The PDK used here is IHP SG13G2 with a modified .lib file: the timing, capacitance and power values were changed, while the .lef, .gds and wire RC files are unchanged. All results below are for the modified .lib, and differ from what the original PDK gives.

--- config.mk ---
export PLATFORM = ihp-sg13g2
export DESIGN_NAME = cache_fill_fsm
export DESIGN_NICKNAME = d
export VERILOG_FILES = /design/src/rtl/cache_fill_fsm.sv
export SDC_FILE = /design/constraint.sdc
export NUM_CORES = 1
export LEC_CHECK = 0
export BUFFER_PORTS_ARGS = -buffer_cell sg13g2_buf_1
export CORE_UTILIZATION = 46
export DETAILED_ROUTE_END_ITERATION = 8
export LIB_FILES = /design/modified/sg13g2_stdcell_typ_1p20V_25C.lib
export PLACE_DENSITY = 0.86
export SYNTH_ARGS = -nofsm -noshare
export SYNTH_HDL_FRONTEND = slang
export SYNTH_SLANG_ARGS = --single-unit
export TNS_END_PERCENT = 100
--- constraint.sdc ---
create_clock -name clk -period 1.2 [get_ports clk]
set_input_delay 0.06 -clock clk [delete_from_list [all_inputs] [get_ports clk]]
set_output_delay 0.06 -clock clk [all_outputs]
set_load 0.05 [all_outputs]
--- src/rtl/cache_fill_fsm.sv ---
// Cache-miss block fill controller: one word read per cycle, one write per valid, one tag write.
// Optional critical-word-first ordering when CRIT_WORD_FIRST_EN is defined.
module cache_fill_fsm #(
    parameter int BLOCK_WORDS = 8,
    parameter int MEM_LATENCY = 4,
    parameter int ADDR_W      = 16
) (
    input  logic              clk,
    input  logic              rst,
    input  logic              miss_detected,
    input  logic [ADDR_W-1:0] miss_address,
    output logic              fsm_busy,
    output logic              mem_read,
    output logic [ADDR_W-1:0] memory_address,
    input  logic [15:0]       memory_data,
    input  logic              memory_data_valid,
    output logic              write_data_array,
    output logic [ADDR_W-1:0] cache_word_addr,
    output logic [15:0]       cache_data,
`ifdef CRIT_WORD_FIRST_EN
    output logic              crit_word_valid,
`endif
    output logic              write_tag_array
);

    localparam int LW = $clog2(BLOCK_WORDS);
    localparam int CW = LW + 1;
    localparam logic [ADDR_W-1:0] OFF_MASK = ADDR_W'((1 << (LW + 1)) - 1);

    if (BLOCK_WORDS < 2 || BLOCK_WORDS > 16 ||
        (BLOCK_WORDS & (BLOCK_WORDS - 1)) != 0 || MEM_LATENCY < 1) begin : g_bad_cfg
        $error("cache_fill_fsm: unsupported parameter set");
    end

    typedef enum logic {
        IDLE,
        FILL
    } state_t;

    state_t            state, state_d;
    logic [CW-1:0]     issue_cnt, issue_d;
    logic [CW-1:0]     recv_cnt, recv_d;
    logic [ADDR_W-1:0] blk, blk_d;
    logic [LW-1:0]     issue_idx, recv_idx;
    logic [LW-1:0]     w0, w0_d;

    function automatic logic [ADDR_W-1:0] word_off(input logic [LW-1:0] idx);
        return ADDR_W'({idx, 1'b0});
    endfunction

    assign cache_data = memory_data;

`ifdef CRIT_WORD_FIRST_EN
    assign w0_d = miss_address[LW:1];
`else
    assign w0_d = '0;
`endif

    // Once all requests are out the issue index freezes on the last word.
    always_comb begin
        issue_idx = issue_cnt[LW-1:0];
        if (issue_cnt == CW'(BLOCK_WORDS)) begin
            issue_idx = LW'(BLOCK_WORDS - 1);
        end
        issue_idx = issue_idx + w0;
        recv_idx  = recv_cnt[LW-1:0] + w0;
    end

    always_ff @(posedge clk or posedge rst) begin
        if (rst) begin
            state     <= IDLE;
            issue_cnt <= '0;
            recv_cnt  <= '0;
            blk       <= '0;
            w0        <= '0;
        end else begin
            state     <= state_d;
            issue_cnt <= issue_d;
            recv_cnt  <= recv_d;
            blk       <= blk_d;
            if (state == IDLE && miss_detected) begin
                w0 <= w0_d;
            end
        end
    end

    always_comb begin
        state_d          = state;
        issue_d          = issue_cnt;
        recv_d           = recv_cnt;
        blk_d            = blk;
        fsm_busy         = 1'b0;
        mem_read         = 1'b0;
        memory_address   = '0;
        write_data_array = 1'b0;
        cache_word_addr  = '0;
        write_tag_array  = 1'b0;
`ifdef CRIT_WORD_FIRST_EN
        crit_word_valid  = 1'b0;
`endif
        unique case (state)
            IDLE: begin
                fsm_busy = miss_detected;
                if (miss_detected) begin
                    state_d = FILL;
                    blk_d   = miss_address & ~OFF_MASK;
                    issue_d = '0;
                    recv_d  = '0;
                end
            end
            FILL: begin
                fsm_busy         = 1'b1;
                mem_read         = issue_cnt < CW'(BLOCK_WORDS);
                memory_address   = blk | word_off(issue_idx);
                write_data_array = memory_data_valid;
                cache_word_addr  = blk | word_off(recv_idx);
                if (mem_read) begin
                    issue_d = issue_cnt + 1'b1;
                end
                if (memory_data_valid) begin
                    recv_d = recv_cnt + 1'b1;
`ifdef CRIT_WORD_FIRST_EN
                    crit_word_valid = recv_cnt == '0;
`endif
                    if (recv_cnt == CW'(BLOCK_WORDS - 1)) begin
                        write_tag_array = 1'b1;
                        state_d         = IDLE;
                    end
                end
            end
            default: state_d = IDLE;
        endcase
    end

endmodule

--- ihp-sg13g2_excerpts/config.mk ---
# From ihp-sg13g2/config.mk (excerpt)
# A value set with ?= is a default, which the design's own settings replace.
export DONT_USE_CELLS += \
sg13g2_lgcp_1 \
sg13g2_sighold \
sg13g2_slgcp_1 \
sg13g2_dfrbp_2
export MIN_ROUTING_LAYER    ?= Metal2
export MAX_ROUTING_LAYER    ?= Metal5
--- ihp-sg13g2_excerpts/tech.lef ---
# From ihp-sg13g2/lef/sg13g2_tech.lef (excerpt)
LAYER Metal1
  TYPE ROUTING ;
  DIRECTION HORIZONTAL ;
  PITCH 0.42 ;
  WIDTH 0.16 ;
END Metal1
LAYER Metal2
  TYPE ROUTING ;
  DIRECTION VERTICAL ;
  PITCH 0.48 ;
  WIDTH 0.20 ;
END Metal2
LAYER Metal3
  TYPE ROUTING ;
  DIRECTION HORIZONTAL ;
  PITCH 0.42 ;
  WIDTH 0.20 ;
END Metal3
LAYER Metal4
  TYPE ROUTING ;
  DIRECTION VERTICAL ;
  PITCH 0.48 ;
  WIDTH 0.20 ;
END Metal4
LAYER Metal5
  TYPE ROUTING ;
  DIRECTION HORIZONTAL ;
  PITCH 0.42 ;
  WIDTH 0.20 ;
END Metal5
# From ihp-sg13g2/lef/sg13g2_stdcell.lef (excerpt)
SITE CoreSite
  CLASS CORE ;
  SIZE 0.48 BY 3.78 ;
END CoreSite
--- ihp-sg13g2_excerpts/setRC.tcl ---
# From ihp-sg13g2/setRC.tcl (excerpt)
# kohm/um and pF/um, for estimates until the routed wires are extracted.
set_layer_rc -layer Metal2 -resistance 2.53519E-03 -capacitance 1.69121E-04
set_layer_rc -layer Metal3 -resistance 1.54329E-03 -capacitance 1.82832E-04
set_layer_rc -layer Metal4 -resistance 6.31424E-04 -capacitance 1.66454E-04
set_layer_rc -layer Metal5 -resistance 6.84051E-04 -capacitance 8.57431E-05
set_wire_rc -signal -resistance 2.07259E-03 -capacitance 1.73072E-04
set_wire_rc -clock -resistance 2.48603E-03 -capacitance 1.44812E-04
--- ihp-sg13g2_excerpts/modified/cells.lib ---
/* modified .lib (not the original values) */
/* Excerpt of the modified library that the flow read. Cells: for some kinds of gate, the type with
   the most total area after synthesis of run 1. Some cells of the worst setup path after synthesis
   of run 1 are included. Delay tables are given for some arcs of that path, cut to the rows and
   columns near its slews and loads. Of an arc's conditions, only those that set its delay on the
   path are kept. The other tables are samples, cut to their first index points. Other cells,
   attributes and tables are omitted. */
/* /design/modified/sg13g2_stdcell_typ_1p20V_25C.lib (modified) */
library (sg13g2_stdcell_typ_1p20V_25C) {
  delay_model : table_lookup;
  capacitive_load_unit (1,pf);
  leakage_power_unit : "1pW";
  time_unit : "1ns";
  voltage_unit : "1V";
  nom_voltage : 1.2;
  power_lut_template (POWER_7x7ds1) {
    variable_1 : input_transition_time;
    variable_2 : total_output_net_capacitance;
  }
  lu_table_template (TIMING_DELAY_7x7ds1) {
    variable_1 : input_net_transition;
    variable_2 : total_output_net_capacitance;
  }
  power_lut_template (passive_POWER_7x1ds1) {
    variable_1 : input_transition_time;
  }
  cell (sg13g2_a21o_1) {
    area : 12.7008;
    pin (X) {
      direction : "output";
      function : "((A1*A2)+B1)";
      timing () {
        related_pin : "B1";
        timing_sense : positive_unate;
        timing_type : combinational;
        when : "(A1 * !A2)";
        cell_rise (TIMING_DELAY_7x7ds1) {
          index_1 ("0.174, 0.3294");
          index_2 ("0.001, 0.0234");
          values ( \
            "0.106036, 0.174814", \
            "0.135096, 0.208534" \
          );
        }
      }
    }
    pin (A1) {
      direction : "input";
      capacitance : 0.00222842;
      rise_capacitance : 0.00222218;
      fall_capacitance : 0.00223466;
    }
    pin (A2) {
      direction : "input";
      capacitance : 0.00230202;
      rise_capacitance : 0.00233814;
      fall_capacitance : 0.00226589;
    }
    pin (B1) {
      direction : "input";
      capacitance : 0.00215794;
      rise_capacitance : 0.00221069;
      fall_capacitance : 0.00210519;
    }
  }
  cell (sg13g2_a21oi_1) {
    area : 9.072;
    cell_leakage_power : 78.9891;
    pin (Y) {
      direction : "output";
      function : "!((A1*A2)+B1)";
    }
    pin (A1) {
      direction : "input";
      capacitance : 0.00247141;
      rise_capacitance : 0.00244845;
      fall_capacitance : 0.00249437;
    }
    pin (A2) {
      direction : "input";
      capacitance : 0.00250058;
      rise_capacitance : 0.00253857;
      fall_capacitance : 0.00246259;
    }
    pin (B1) {
      direction : "input";
      capacitance : 0.0023602;
      rise_capacitance : 0.00241802;
      fall_capacitance : 0.00230239;
    }
  }
  cell (sg13g2_and2_1) {
    area : 9.072;
    cell_leakage_power : 118.345;
    pin (X) {
      direction : "output";
      function : "(A*B)";
      timing () {
        related_pin : "A";
        timing_sense : positive_unate;
        timing_type : combinational;
        cell_rise (TIMING_DELAY_7x7ds1) {
          index_1 ("0.0186, 0.0966, 0.174");
          index_2 ("0.001, 0.0234, 0.039");
          values ( \
            "0.0563529, 0.11482, 0.151967", \
            "0.0837141, 0.143008, 0.180091", \
            "0.101669, 0.161666, 0.198941" \
          );
        }
      }
      internal_power () {
        related_pin : "B";
        rise_power (POWER_7x7ds1) {
          index_1 ("0.0186, 0.0966");
          index_2 ("0.001, 0.0234");
          values ( \
            "0.00667488, 0.00701866", \
            "0.00646429, 0.00677204" \
          );
        }
      }
    }
    pin (A) {
      direction : "input";
      capacitance : 0.00223745;
      rise_capacitance : 0.00223905;
      fall_capacitance : 0.00223585;
    }
    pin (B) {
      direction : "input";
      capacitance : 0.00223179;
      rise_capacitance : 0.00227876;
      fall_capacitance : 0.00218481;
    }
  }
  cell (sg13g2_buf_1) {
    area : 7.2576;
    cell_leakage_power : 58.468;
    pin (X) {
      direction : "output";
      function : "A";
      timing () {
        related_pin : "A";
        timing_sense : positive_unate;
        timing_type : combinational;
        cell_rise (TIMING_DELAY_7x7ds1) {
          index_1 ("0.0186, 0.0966, 0.174");
          index_2 ("0.001, 0.0234");
          values ( \
            "0.0432398, 0.100324", \
            "0.0721876, 0.129828", \
            "0.0902956, 0.148578" \
          );
        }
      }
      internal_power () {
        related_pin : "A";
        rise_power (POWER_7x7ds1) {
          index_1 ("0.0186, 0.0966, 0.174");
          index_2 ("0.001, 0.0234");
          values ( \
            "0.00525727, 0.00563447", \
            "0.00500761, 0.00531678", \
            "0.00504256, 0.00526936" \
          );
        }
      }
    }
    pin (A) {
      direction : "input";
      capacitance : 0.0026029;
      rise_capacitance : 0.00263664;
      fall_capacitance : 0.00256916;
    }
  }
  cell (sg13g2_dfrbpq_1) {
    area : 48.9888;
    cell_leakage_power : 418.623;
    pin (Q) {
      direction : "output";
      function : "IQ";
      timing () {
        related_pin : "CLK";
        timing_sense : non_unate;
        timing_type : rising_edge;
        cell_rise (TIMING_DELAY_7x7ds1) {
          index_1 ("0.0186, 0.0966, 0.174");
          index_2 ("0.0234, 0.039");
          values ( \
            "0.208263, 0.24898", \
            "0.24412, 0.284946", \
            "0.268135, 0.308951" \
          );
        }
      }
    }
    pin (CLK) {
      direction : "input";
      capacitance : 0.00301895;
      rise_capacitance : 0.00323659;
      fall_capacitance : 0.00276504;
      internal_power () {
        rise_power (passive_POWER_7x1ds1) {
          index_1 ("0.0186, 0.0966");
          values ( \
            "0.0118201, 0.0114067" \
          );
        }
      }
    }
    pin (D) {
      direction : "input";
      capacitance : 0.00154739;
      rise_capacitance : 0.00153639;
      fall_capacitance : 0.00155839;
    }
    pin (RESET_B) {
      direction : "input";
      capacitance : 0.00554446;
      rise_capacitance : 0.00555528;
      fall_capacitance : 0.00553543;
    }
    ff (IQ,IQN) {
      clear : "RESET_B'";
      clocked_on : "CLK";
      next_state : "D";
    }
  }
  cell (sg13g2_inv_1) {
    area : 5.4432;
    cell_leakage_power : 61.7431;
    pin (Y) {
      direction : "output";
      function : "!(A)";
      timing () {
        related_pin : "A";
        timing_sense : negative_unate;
        timing_type : combinational;
        cell_rise (TIMING_DELAY_7x7ds1) {
          index_1 ("0.0186, 0.0966, 0.174");
          index_2 ("0.001, 0.0234");
          values ( \
            "0.0148066, 0.0611258", \
            "0.02868, 0.0917129", \
            "0.0356107, 0.115942" \
          );
        }
      }
    }
    pin (A) {
      direction : "input";
      capacitance : 0.00249468;
      rise_capacitance : 0.0025397;
      fall_capacitance : 0.00244967;
    }
  }
  cell (sg13g2_mux2_1) {
    area : 18.144;
    cell_leakage_power : 167.511;
    pin (X) {
      direction : "output";
      function : "(!S*A0)+(S*A1)";
      timing () {
        related_pin : "A0";
        timing_sense : positive_unate;
        timing_type : combinational;
        cell_rise (TIMING_DELAY_7x7ds1) {
          index_1 ("0.0186, 0.0966, 0.174");
          index_2 ("0.001, 0.0234, 0.039");
          values ( \
            "0.0590995, 0.111927, 0.145133", \
            "0.0856657, 0.138743, 0.172021", \
            "0.103744, 0.157489, 0.190874" \
          );
        }
      }
    }
    pin (A0) {
      direction : "input";
      capacitance : 0.00283616;
      rise_capacitance : 0.00287947;
      fall_capacitance : 0.00279284;
    }
    pin (A1) {
      direction : "input";
      capacitance : 0.0029423;
      rise_capacitance : 0.00298544;
      fall_capacitance : 0.00289917;
    }
    pin (S) {
      direction : "input";
      capacitance : 0.00515132;
      rise_capacitance : 0.00519852;
      fall_capacitance : 0.00510411;
    }
  }
  cell (sg13g2_nand2_1) {
    area : 7.2576;
    cell_leakage_power : 69.8712;
    pin (Y) {
      direction : "output";
      function : "!(A*B)";
      timing () {
        related_pin : "A";
        timing_sense : negative_unate;
        timing_type : combinational;
        cell_fall (TIMING_DELAY_7x7ds1) {
          index_1 ("0.0186, 0.0966, 0.174");
          index_2 ("0.001, 0.0234");
          values ( \
            "0.0271344, 0.111728", \
            "0.0476381, 0.149039", \
            "0.0591954, 0.181078" \
          );
        }
      }
    }
    pin (A) {
      direction : "input";
      capacitance : 0.00288593;
      rise_capacitance : 0.00292764;
      fall_capacitance : 0.00284422;
    }
    pin (B) {
      direction : "input";
      capacitance : 0.00297812;
      rise_capacitance : 0.00309603;
      fall_capacitance : 0.0028602;
    }
  }
  cell (sg13g2_nor2_1) {
    area : 7.2576;
    cell_leakage_power : 44.7787;
    pin (Y) {
      direction : "output";
      function : "!(A+B)";
    }
    pin (A) {
      direction : "input";
      capacitance : 0.00316231;
      rise_capacitance : 0.00313267;
      fall_capacitance : 0.00319195;
    }
    pin (B) {
      direction : "input";
      capacitance : 0.00303582;
      rise_capacitance : 0.00311248;
      fall_capacitance : 0.00295915;
    }
  }
  cell (sg13g2_nor3_2) {
    area : 16.3296;
    pin (Y) {
      direction : "output";
      function : "!(A+B+C)";
      timing () {
        related_pin : "B";
        timing_sense : negative_unate;
        timing_type : combinational;
        cell_rise (TIMING_DELAY_7x7ds1) {
          index_1 ("0.0966, 0.174, 0.3294");
          index_2 ("0.0468, 0.078");
          values ( \
            "0.24476, 0.35775", \
            "0.266233, 0.379439", \
            "0.307234, 0.423209" \
          );
        }
      }
    }
    pin (A) {
      direction : "input";
      capacitance : 0.00599008;
      rise_capacitance : 0.00592167;
      fall_capacitance : 0.00605849;
    }
    pin (B) {
      direction : "input";
      capacitance : 0.00598187;
      rise_capacitance : 0.00598016;
      fall_capacitance : 0.00598358;
    }
    pin (C) {
      direction : "input";
      capacitance : 0.00579472;
      rise_capacitance : 0.00597288;
      fall_capacitance : 0.00561656;
    }
  }
  cell (sg13g2_o21ai_1) {
    area : 9.072;
    cell_leakage_power : 148.169;
    pin (Y) {
      direction : "output";
      function : "!((A1+A2)*B1)";
      timing () {
        related_pin : "A1";
        timing_sense : negative_unate;
        timing_type : combinational;
        cell_rise (TIMING_DELAY_7x7ds1) {
          index_1 ("0.0186, 0.0966, 0.174");
          index_2 ("0.001, 0.0234, 0.039");
          values ( \
            "0.0367628, 0.122995, 0.182041", \
            "0.0524416, 0.140818, 0.20002", \
            "0.0626362, 0.156071, 0.215489" \
          );
        }
      }
    }
    pin (A1) {
      direction : "input";
      capacitance : 0.0034727;
      rise_capacitance : 0.00356811;
      fall_capacitance : 0.00337729;
    }
    pin (A2) {
      direction : "input";
      capacitance : 0.00344082;
      rise_capacitance : 0.00363337;
      fall_capacitance : 0.00324827;
    }
    pin (B1) {
      direction : "input";
      capacitance : 0.00330592;
      rise_capacitance : 0.00339861;
      fall_capacitance : 0.00321323;
    }
  }
  cell (sg13g2_or2_1) {
    area : 9.072;
    cell_leakage_power : 63.1923;
    pin (X) {
      direction : "output";
      function : "(A+B)";
      timing () {
        related_pin : "A";
        timing_sense : positive_unate;
        timing_type : combinational;
        cell_rise (TIMING_DELAY_7x7ds1) {
          index_1 ("0.0186, 0.0966, 0.174");
          index_2 ("0.001, 0.0234");
          values ( \
            "0.0315654, 0.068511", \
            "0.052377, 0.0896157", \
            "0.0657983, 0.103524" \
          );
        }
      }
    }
    pin (A) {
      direction : "input";
      capacitance : 0.00232062;
      rise_capacitance : 0.00231174;
      fall_capacitance : 0.0023295;
    }
    pin (B) {
      direction : "input";
      capacitance : 0.00215929;
      rise_capacitance : 0.00220802;
      fall_capacitance : 0.00211055;
    }
  }
  cell (sg13g2_tielo) {
    area : 7.2576;
    cell_leakage_power : 56.1126;
    pin (L_LO) {
      direction : "output";
      function : "0";
    }
  }
  cell (sg13g2_xor2_1) {
    area : 14.5152;
    cell_leakage_power : 166.335;
    pin (X) {
      direction : "output";
      function : "(A^B)";
      timing () {
        related_pin : "A";
        timing_sense : non_unate;
        timing_type : combinational;
        cell_rise (TIMING_DELAY_7x7ds1) {
          index_1 ("0.0186, 0.0966, 0.174");
          index_2 ("0.001, 0.0234, 0.039");
          values ( \
            "0.0481555, 0.156347, 0.230447", \
            "0.0716185, 0.183489, 0.25783", \
            "0.085977, 0.206337, 0.2813" \
          );
        }
      }
    }
    pin (A) {
      direction : "input";
      capacitance : 0.00557291;
      rise_capacitance : 0.00563924;
      fall_capacitance : 0.00550657;
    }
    pin (B) {
      direction : "input";
      capacitance : 0.00498154;
      rise_capacitance : 0.00506027;
      fall_capacitance : 0.00490282;
    }
  }
}
# results with the modified .lib
======== Yosys cells after proc, flatten, opt, wreduce, memory -nomap -nowiden ========
Index checks and enable logic that the tools add are counted.
word-level totals
  register bits after elaboration ......... 21
  output and inout bits ................... 52
  word-level logic and storage cells ...... 36
cells by class
  add/subtract/negate cells ............... 2
  magnitude comparators ................... 1
  equality and inequality tests ........... 5
  multiplexer cells ....................... 18
  bitwise operators ....................... 3
  reductions and logical operators ........ 3
operators with widths
  kind                 count
  $mux 16              2
  $or 16x4->16         2
  $pmux 4 s2           2
  $mux 4               3
  $add 4x1->4 const B  2
  $mux 1               8
  $reduce_and 2->1     3
  $eq 4x3->1 const B   1
  $eq 4x4->1 const B   1
  $lt 4x4->1 const B   1
  $ne 2x2->1 const B   2
  $pmux 1 s2           2
  $mux 3               1
  $ne 2x1->1 const B   1
  $not 1->1            1

======== Logic depth before layout (Yosys ltp) ========
Gate-level depths: netlist of run 1.
  depth after elaboration ................. 4
  mapped depth ............................ 4

======== Worst setup path after synthesis of run 1 ========
No wires, ideal clock.
  path type ............................... register to register
  start point ............................. register state
  end point ............................... register recv_cnt[3]
  arrival time ............................ 0.750 ns
  required time ........................... 1.087 ns
  path slack .............................. 0.337 ns
  cell stages (with the launch flop) ...... 4
  path buffers ............................ 0
  period minus slack after synthesis ...... 0.863 ns
  cell sequence ........................... dfrbpq_1 > nand2_1 > nor3_2 > a21o_1
on the way
  longest elaborated chain between the ends .. 3
  elaborated cells between the ends (all ways) .. 5
  classes of those cells .................. eq/ne (2); mux (1); bitwise (1); reduce/logical (1)
ends and longest elaborated chain
  element                            line  source
  start, declared                    40    state_t state, state_d;
  start signal, assigned             77    state <= state_d;
  $not 1->1                          -
  $ne 2x2->1 (no source line)        -
  $reduce_and 2->1 (no source line)  -
  end signal, assigned               79    recv_cnt <= recv_d;
  end, declared                      42    logic [CW-1:0] recv_cnt, recv_d;
Parallel ways exist; a longest one is shown, timed or not.
A chain may end at the register's enable or synchronous reset.

======== Worst setup path in the final report of run 1 ========
  start point ............................. register state
  end point ............................... output port write_tag_array
on the way
  longest elaborated chain between the ends .. 1
ends and longest elaborated chain
  element        line  source
  $mux 1         101   unique case (state)
  end, declared  23    output logic write_tag_array
No other way between the ends.

======== The excerpt's cells in the synthesized netlist of run 1 ========
cells by type
  library cell                  count  area of all instances (um2)
  dfrbpq_1                      21     1028.8
  buf_1                         32     232.2
  and2_1                        18     163.3
  mux2_1                        8      145.2
  o21ai_1                       7      63.5
  a21oi_1                       5      45.4
  nand2_1                       5      36.3
  inv_1                         6      32.7
  nor2_1                        4      29.0
  nor3_2                        1      16.3
  xor2_1                        1      14.5
  a21o_1                        1      12.7
  or2_1                         1      9.1
  tielo                         1      7.3
  types not in the excerpt (9)  18     243.1
  total                         129    2079.3

======== Cell delays on the worst setup path before layout of run 1 ========
No wires, ideal clock.
start of the path
  path type ............................... register to register
  clock arrival at the launching flip-flop .. 0.0000 ns
arcs
  library cell  arc     transitions  input slew (ns)  fanout  load (pF)  cell delay (ns)
  dfrbpq_1      CLK->Q  rise->rise   0.0000           8       0.0285     0.2130
  nand2_1       A->Y    rise->fall   0.1162           5       0.0169     0.1261
  nor3_2        B->Y    fall->rise   0.1059           3       0.0553     0.2782
  a21o_1        B1->X   rise->rise   0.3064           1       0.0015     0.1325
at the end point
  arrival time ............................ 0.7499 ns
  required time ........................... 1.0873 ns
  path slack .............................. 0.3374 ns

# results with the modified .lib
==> PnR_summary.wiki, run 1 <==
{| class="wikitable"
! Metric !! Value
|-
| Status || completed
|-
| Metal4 layer wire length in the routed design || 41 um
|-
| Worst Setup Start Kind || flip-flop
|-
| Yosys reg bits || 21
|-
| Worst-path clk slew || 60 ps
|-
| Clock period minus final worst setup slack || 1070 ps
|-
| Global Route Usage Sum || 5.32%
|-
| Growth of design area from synthesis to finish || 11.2%
|-
| First-pass GRT wire length || 6160 um
|-
| Peak supply drop || 10700 uV
|-
| Max_slew headroom || 91.7%
|-
| Number of diodes added for antenna fixing || 0
|-
| Number of DRC markers after the initial detailed-route iteration || 29
|-
| Mean area per synthesized cell || 16.1 um^2
|-
| Class of the most critical hold timing path || input port to flip-flop
|-
| Register area share after synthesis || 49.5%
|-
| Placer congestion estimate || 0.579
|-
| Static leakage || 122 nW
|-
| Initial antenna violation count || 0
|-
| Area of the die || 0.0105 mm^2
|-
| Number of max-fanout violations in the final report || 0
|-
| Clock tree from TritonCTS || built
|-
| Post-DP HPWL || 3260 um
|-
| Post-route fraction of the period consumed by the critical path || 89.5%
|-
| Master cell of the clock root buffer || buf_2
|-
| Tot Pwr || 3.82 mW
|-
| Average vias per placed instance || 5.40
|-
| Port-buffer cells || 49
|-
| # hold bufs at CTS || 0
|-
| Count of endpoints failing hold in the final timing report || 0
|-
| Detailed-route via count || 870
|-
| Critical path capture point type || output pin
|-
| Data required time of the worst path || 1140 ps
|-
| # Taps || 0
|-
| Post-layout utilization of the core || 53.9%
|-
| YS warnings || 1
|-
| Setup clock skew after layout || 4.62 ps
|-
| Setup violation total in the final timing report || 0
|-
| Number of cells on the worst reg-to-reg path || 5
|-
| Number of antenna-violating nets in the routed design || 0
|-
| Least-Margin Pin Slew || 209 ps
|-
| Power density over the cells || 1650 mW/mm^2
|-
| Clock tree sinks || 21
|-
| Clock buffer depth || 2
|-
| Dominant cells by area after synthesis || dfrbpq_1, buf_1, and2_1, mux2_1, mux2_2
|-
| Unique cell type count in the Yosys netlist || 23
|-
| Post-synth top flop || dfrbpq_1
|-
| Total Routed Length || 3850 um
|-
| Fraction of final layout cells sized beyond drive strength 1 || 11.2%
|-
| Std-Cell Core Area || 0.00429 mm^2
|-
| CP Data Arrival Time || 1010 ps
|-
| Commonest cells in the netlist || buf_1, dfrbpq_1, and2_1
|-
| Final slew viol count || 0
|-
| DIE HEIGHT || 102 um
|-
| Cell type contributing the most total cell area after synthesis || dfrbpq_1
|-
| Filler Cells Inserted || 253
|-
| Clock latency at the later pin of the worst-skew pair || 170 ps
|-
| Cell area after placement || 0.00224 mm^2
|-
| Max cap viols || 0
|-
| Die width || 102 um
|-
| Overflow left after global routing || 0
|-
| Most frequent cell after synthesis || buf_1
|-
| Final Instance Area || 0.00231 mm^2
|-
| Setup repair after global routing missed its margin || no
|-
| Level count of the clock H-tree || 2
|-
| # Post-CTS Setup Buffers || 0
|-
| Accumulated negative setup slack || 0 ps
|-
| Initial core utilization || 48.5%
|-
| Via count of the first global-routing pass || 946
|-
| Cells on Worst Hold Path || 2
|-
| Crit Path Class || flip-flop to output pin
|-
| Top routing layer used || Metal4
|-
| Clock buffers created by TritonCTS || 5
|-
| Number of iterations in the first detailed-routing pass || 4
|-
| Total number of placement rows || 17
|-
| Metal2 wire length || 1900 um
|-
| Maximum fanout encountered on the critical timing path || 8
|-
| Remaining DRCs || 0
|-
| Number of standard cells after synthesis || 129
|-
| Pin count of the biggest net entering global routing || 9
|-
| Number of cells upsized or downsized after cts || 0
|-
| Synth top area share || 49.5%
|-
| Avg WL per Cell || 23.9 um
|-
| Net count, final || 196
|-
| Metal3 wire len || 1910 um
|-
| I/O pins || 88
|-
| Worst-case hold slack || 36.2 ps
|-
| Upper clock frequency limit || 931 MHz
|-
| Post-synthesis instance area || 0.00208 mm^2
|}
==> power breakdown <==
group,total [mW],internal [mW],switching (mW)
Sequential,1.63,1.48,0.147
Combinational,1.91,0.503,1.40
Clock,0.281,0.121,0.161
Total,3.82,2.11,1.71
==> metal layers <==
metal	global-route usage (%)	vias up
Metal1	-	462
Metal2	12.7	396
Metal3	9.04	12
Metal4	0.0469	0
Metal5	0	-
==> state kept, by name, summed over array words and instances, names as in the netlist <==
register / count
blk: 12
issue_cnt: 4
recv_cnt: 4
state: 1
==> cell usage in the layout (no fill, tap or decap) <==
| cell type | n |
|---|---|
| mux2_2 | 5 |
| nor2_1 | 4 |
| xor2_1 | 1 |
| inv_2 | 1 |
| nor3_2 | 1 |
| dfrbpq_1 | 21 |
| a21o_1 | 1 |
| nand2b_1 | 2 |
| nand2_1 | 5 |
| a21oi_1 | 5 |
| nand3_1 | 4 |
| nand4_1 | 2 |
| buf_1 | 55 |
| buf_2 | 9 |
| tielo | 2 |
| nor2b_2 | 1 |
| mux2_1 | 8 |
| or2_1 | 1 |
| and2_1 | 18 |
| inv_1 | 6 |
| nand2b_2 | 1 |
| nor2b_1 | 1 |
| o21ai_1 | 7 |
==> final timing paths <==
check / start / end / slack (ps)
worst max-delay path: state / write_tag_array / 130
worst min-delay path: miss_address[5] / blk[5] / 40
worst max register to register: state / recv_cnt[2] / 270
worst min register to register: issue_cnt[3] / issue_cnt[3] / 280
max in group asynchronous: rst / blk[15] / 760
min in group asynchronous: rst / recv_cnt[1] / 170
==> per-stage QoR <==
step	instances	setup slack, ps
after floorplan	130	337
after global placement	153	339
after detailed placement	153	283
after CTS	161	115
after global routing	161	39.6
final	161	126
==> cell type report <==
cell class	count	area (um^2)	area share (%)
sequential	21	1030	44.5
tie	2	14.5	0.628
clock buffer	8	72.6	3.14
inverter	7	39.9	1.73
multi-input combinational	67	748	32.3
timing repair buffer	56	408	17.7
==> kinds of logic after synthesis <==
group | count (synthesis) | share of synthesized area, %
multiplexers | 13 | 11.8
XOR/XNOR | 1 | 0.698
flip-flops | 21 | 49.5
buffers and inverters | 40 | 14.2
AND/OR/NAND/NOR | 40 | 17.6
other | 1 | 0.349
AO/OA/AOI/OAI | 13 | 5.85
==> worst max-delay path, cell delays in order (launching register included) <==
cell,delay [ps]
dfrbpq_1,260
buf_1,130
nand2_1,130
nor3_2,120
buf_1,200
Power figures use the tool's default switching activity.
==> run 2: changes to the inputs <==
--- a/config.mk
+++ b/config.mk
@@ -6,10 +6,11 @@
 export NUM_CORES = 1
 export LEC_CHECK = 0
 export BUFFER_PORTS_ARGS = -buffer_cell sg13g2_buf_1
-export CORE_UTILIZATION = 46
+export CORE_UTILIZATION = 48
+export CTS_BUF_LIST = sg13g2_buf_4
 export DETAILED_ROUTE_END_ITERATION = 8
 export LIB_FILES = /design/modified/sg13g2_stdcell_typ_1p20V_25C.lib
-export PLACE_DENSITY = 0.86
+export PLACE_DENSITY = 0.89
 export SYNTH_ARGS = -nofsm -noshare
 export SYNTH_HDL_FRONTEND = slang
 export SYNTH_SLANG_ARGS = --single-unit
# results with the modified .lib
==> run 2 against run 1 <==
  * Sequential share of layout area down 0.45 points
  * Power rose by 0.42%
  * Setup slack worse by 13 ps
  * Via count fell by 2.5%
  * Critical endpoint unchanged
  * Largest power group unchanged
==> PnR_summary.wiki, run 2 (synthesis gave the netlist of run 1 again) <==
{| class="wikitable"
! Metric !! Value
|-
| Status || completed (unchanged)
|-
| Number of iterations in the first detailed-routing pass || 4 (unchanged)
|-
| Switching Share || 44.1% (was 44.8%)
|-
| Placer congestion estimate || 0.542 (was 0.579)
|-
| Clock share of power || 8.3% (was 7.4%)
|-
| Clock buffers created by TritonCTS || 5 (unchanged)
|-
| Number of diodes added for antenna fixing || 0 (unchanged)
|-
| Average vias per placed instance || 5.23 (was 5.40)
|-
| Number of antenna-violating nets in the routed design || 0 (unchanged)
|-
| Initial antenna violation count || 0 (unchanged)
|-
| Clock period minus final worst setup slack || 1090 ps (was 1070 ps)
|-
| # Post-CTS Setup Buffers || 0 (unchanged)
|-
| Total number of placement rows || 17 (unchanged)
|-
| Static leakage || 116 nW (was 122 nW)
|-
| Data required time of the worst path || 1140 ps (about the same)
|-
| Area of the die || 0.0102 mm^2 (was 0.0105 mm^2)
|-
| Setup clock skew after layout || 4.62 ps (about the same)
|-
| Class of the most critical hold timing path || input port to flip-flop (unchanged)
|-
| Commonest non-fill, non-tap cell in the layout || buf_1 (unchanged)
|-
| Internal portion of total power || 2.15 mW (was 2.11 mW)
|-
| Growth of design area from synthesis to finish || 12.3% (was 11.2%)
|-
| Upper clock frequency limit || 920 MHz (was 931 MHz)
|-
| Metal2 wire length || 2300 um (was 1900 um)
|-
| Net count, final || 197 (was 196)
|-
| Count of endpoints failing hold in the final timing report || 0 (unchanged)
|-
| Minimum setup slack in the final design || 113 ps (was 126 ps)
|-
| Peak supply drop || 6100 uV (was 10700 uV)
|-
| Crit Path Class || flip-flop to output pin (unchanged)
|-
| Metal4 layer wire length in the routed design || 34 um (was 41 um)
|-
| Via count of the first global-routing pass || 901 (was 946)
|-
| Setup slack after placement || 299 ps (was 283 ps)
|-
| Accumulated negative setup slack || 0 ps (unchanged)
|-
| Post-route fraction of the period consumed by the critical path || 90.6% (was 89.5%)
|-
| Clock tree from TritonCTS || built (unchanged)
|-
| Leading cell types in the layout, fill and taps excluded || buf_1, dfrbpq_1, and2_1 (unchanged)
|-
| Master cell of the clock root buffer || buf_4 (was buf_2)
|-
| Die width || 101 um (was 102 um)
|-
| CP Data Arrival Time || 1030 ps (was 1010 ps)
|-
| Max_slew headroom || 91.9% (was 91.7%)
|-
| First-pass GRT wire length || 6320 um (was 6160 um)
|-
| Least-Margin Pin Slew || 203 ps (was 209 ps)
|-
| Post-DP HPWL || 3380 um (was 3260 um)
|-
| # Taps || 0 (unchanged)
|-
| Maximum fanout encountered on the critical timing path || 8 (unchanged)
|-
| Global Route Usage Sum || 5.77% (was 5.32%)
|-
| Cell area after placement || 0.00225 mm^2 (was 0.00224 mm^2)
|-
| Clock latency at the later pin of the worst-skew pair || 170 ps (about the same)
|-
| Number of max-fanout violations in the final report || 0 (unchanged)
|-
| Level count of the clock H-tree || 2 (unchanged)
|-
| Number of cells upsized or downsized after cts || 0 (unchanged)
|-
| Combinational cell fraction of total power || 49.2% (was 49.9%)
|-
| Switching power summed over all nets || 1.69 mW (was 1.71 mW)
|-
| Total Routed Length || 4050 um (was 3850 um)
|-
| Overflow left after global routing || 0 (unchanged)
|-
| Avg WL per Cell || 25.0 um (was 23.9 um)
|-
| Critical path capture point type || output pin (unchanged)
|-
| Metal3 wire len || 1710 um (was 1910 um)
|-
| Std-Cell Core Area || 0.00419 mm^2 (was 0.00429 mm^2)
|-
| Remaining DRCs || 0 (unchanged)
|-
| Max cap viols || 0 (unchanged)
|-
| Initial core utilization || 49.6% (was 48.5%)
|-
| Worst Setup Start Kind || flip-flop (unchanged)
|-
| Worst-path clk slew || 40 ps (was 60 ps)
|-
| Number of DRC markers after the initial detailed-route iteration || 56 (was 29)
|-
| Final Instance Area || 0.00234 mm^2 (was 0.00231 mm^2)
|-
| Final slew viol count || 0 (unchanged)
|-
| Setup repair after global routing missed its margin || no (unchanged)
|-
| Sequential Power Share || 42.5% (was 42.7%)
|-
| Clock buffer depth || 2 (unchanged)
|-
| Pin count of the biggest net entering global routing || 9 (unchanged)
|-
| Port-buffer cells || 49 (unchanged)
|-
| Power density over the cells || 1640 mW/mm^2 (was 1650 mW/mm^2)
|-
| Number of flip-flops under the largest register name || 12 (unchanged)
|-
| Clock tree sinks || 21 (unchanged)
|-
| I/O pins || 88 (unchanged)
|-
| Fraction of final layout cells sized beyond drive strength 1 || 9.26% (was 11.2%)
|-
| DIE HEIGHT || 101 um (was 102 um)
|-
| Setup violation total in the final timing report || 0 (unchanged)
|-
| Register with the most flip-flops || blk (unchanged)
|-
| Detailed-route via count || 848 (was 870)
|-
| Regs by FF count || blk (12), issue_cnt (4), recv_cnt (4) (unchanged)
|-
| # hold bufs at CTS || 0 (unchanged)
|}
-- run 2: changes by cell type in the layout (fill, tap and decap cells not counted) --
cell and delta:
buf_4 +5, buf_1 +1, inv_1 +3, buf_2 -8
-- run 2: final cells by class --
type	instances	area (um^2)
Clock inverter	3	16.3
Sequential cell	21	1030
Inverter	7	39.9
Timing Repair Buffer	57	415
Clock buffer	5	72.6
Multi-Input combinational cell	67	748
Fill cell	241	1860
Tie cell	2	14.5
-- run 2: critical path: stages, from the launching register on --
cell and delay, ps:
dfrbpq_1 250, buf_1 140, nand2_1 140, nor3_2 130, buf_1 200
-- run 2: metrics by stage --
stage	util (%)	std cells	power, mW	hold WS [ps]
2_1_floorplan	-	130	3.25	165
3_3_place_gp	53.5	154	3.51	120
3_5_place_dp	53.5	154	3.56	120
4_1_cts	55.7	162	3.88	41.4
5_1_grt	55.7	162	4.03	40.3
6_report	55.7	162	3.84	47.2
-- run 2: worst paths after layout --
check / slack [ps] / endpoint / depth (start not counted) / from
max: 110 / write_tag_array / 4 / state
min: 50 / blk[5] / 2 / miss_address[5]
max reg2reg: 340 / recv_cnt[3] / 4 / state
min reg2reg: 280 / blk[11] / 1 / blk[11]
max in group asynchronous: 790 / blk[12] / 3 / rst
min in group asynchronous: 150 / recv_cnt[1] / 2 / rst
-- run 2: layer usage --
| metal | share of wire, % | track usage, % |
|---|---|---|
| Metal4 | 0.84 | 0.143 |
| Metal3 | 42 | 8.33 |
| Metal5 | 0 | 0 |
| Metal2 | 57 | 15.6 |
-- run 2: power by group through the flow --
stage               combinational (mW)  clock (mW)  sequential (mW)
finish                            1.89       0.318             1.63
global route                      2.01       0.362             1.66
CTS                               1.92       0.329             1.63
detailed placement                1.91           0             1.64
global placement                  1.88           0             1.63
floorplan                         1.64           0             1.61
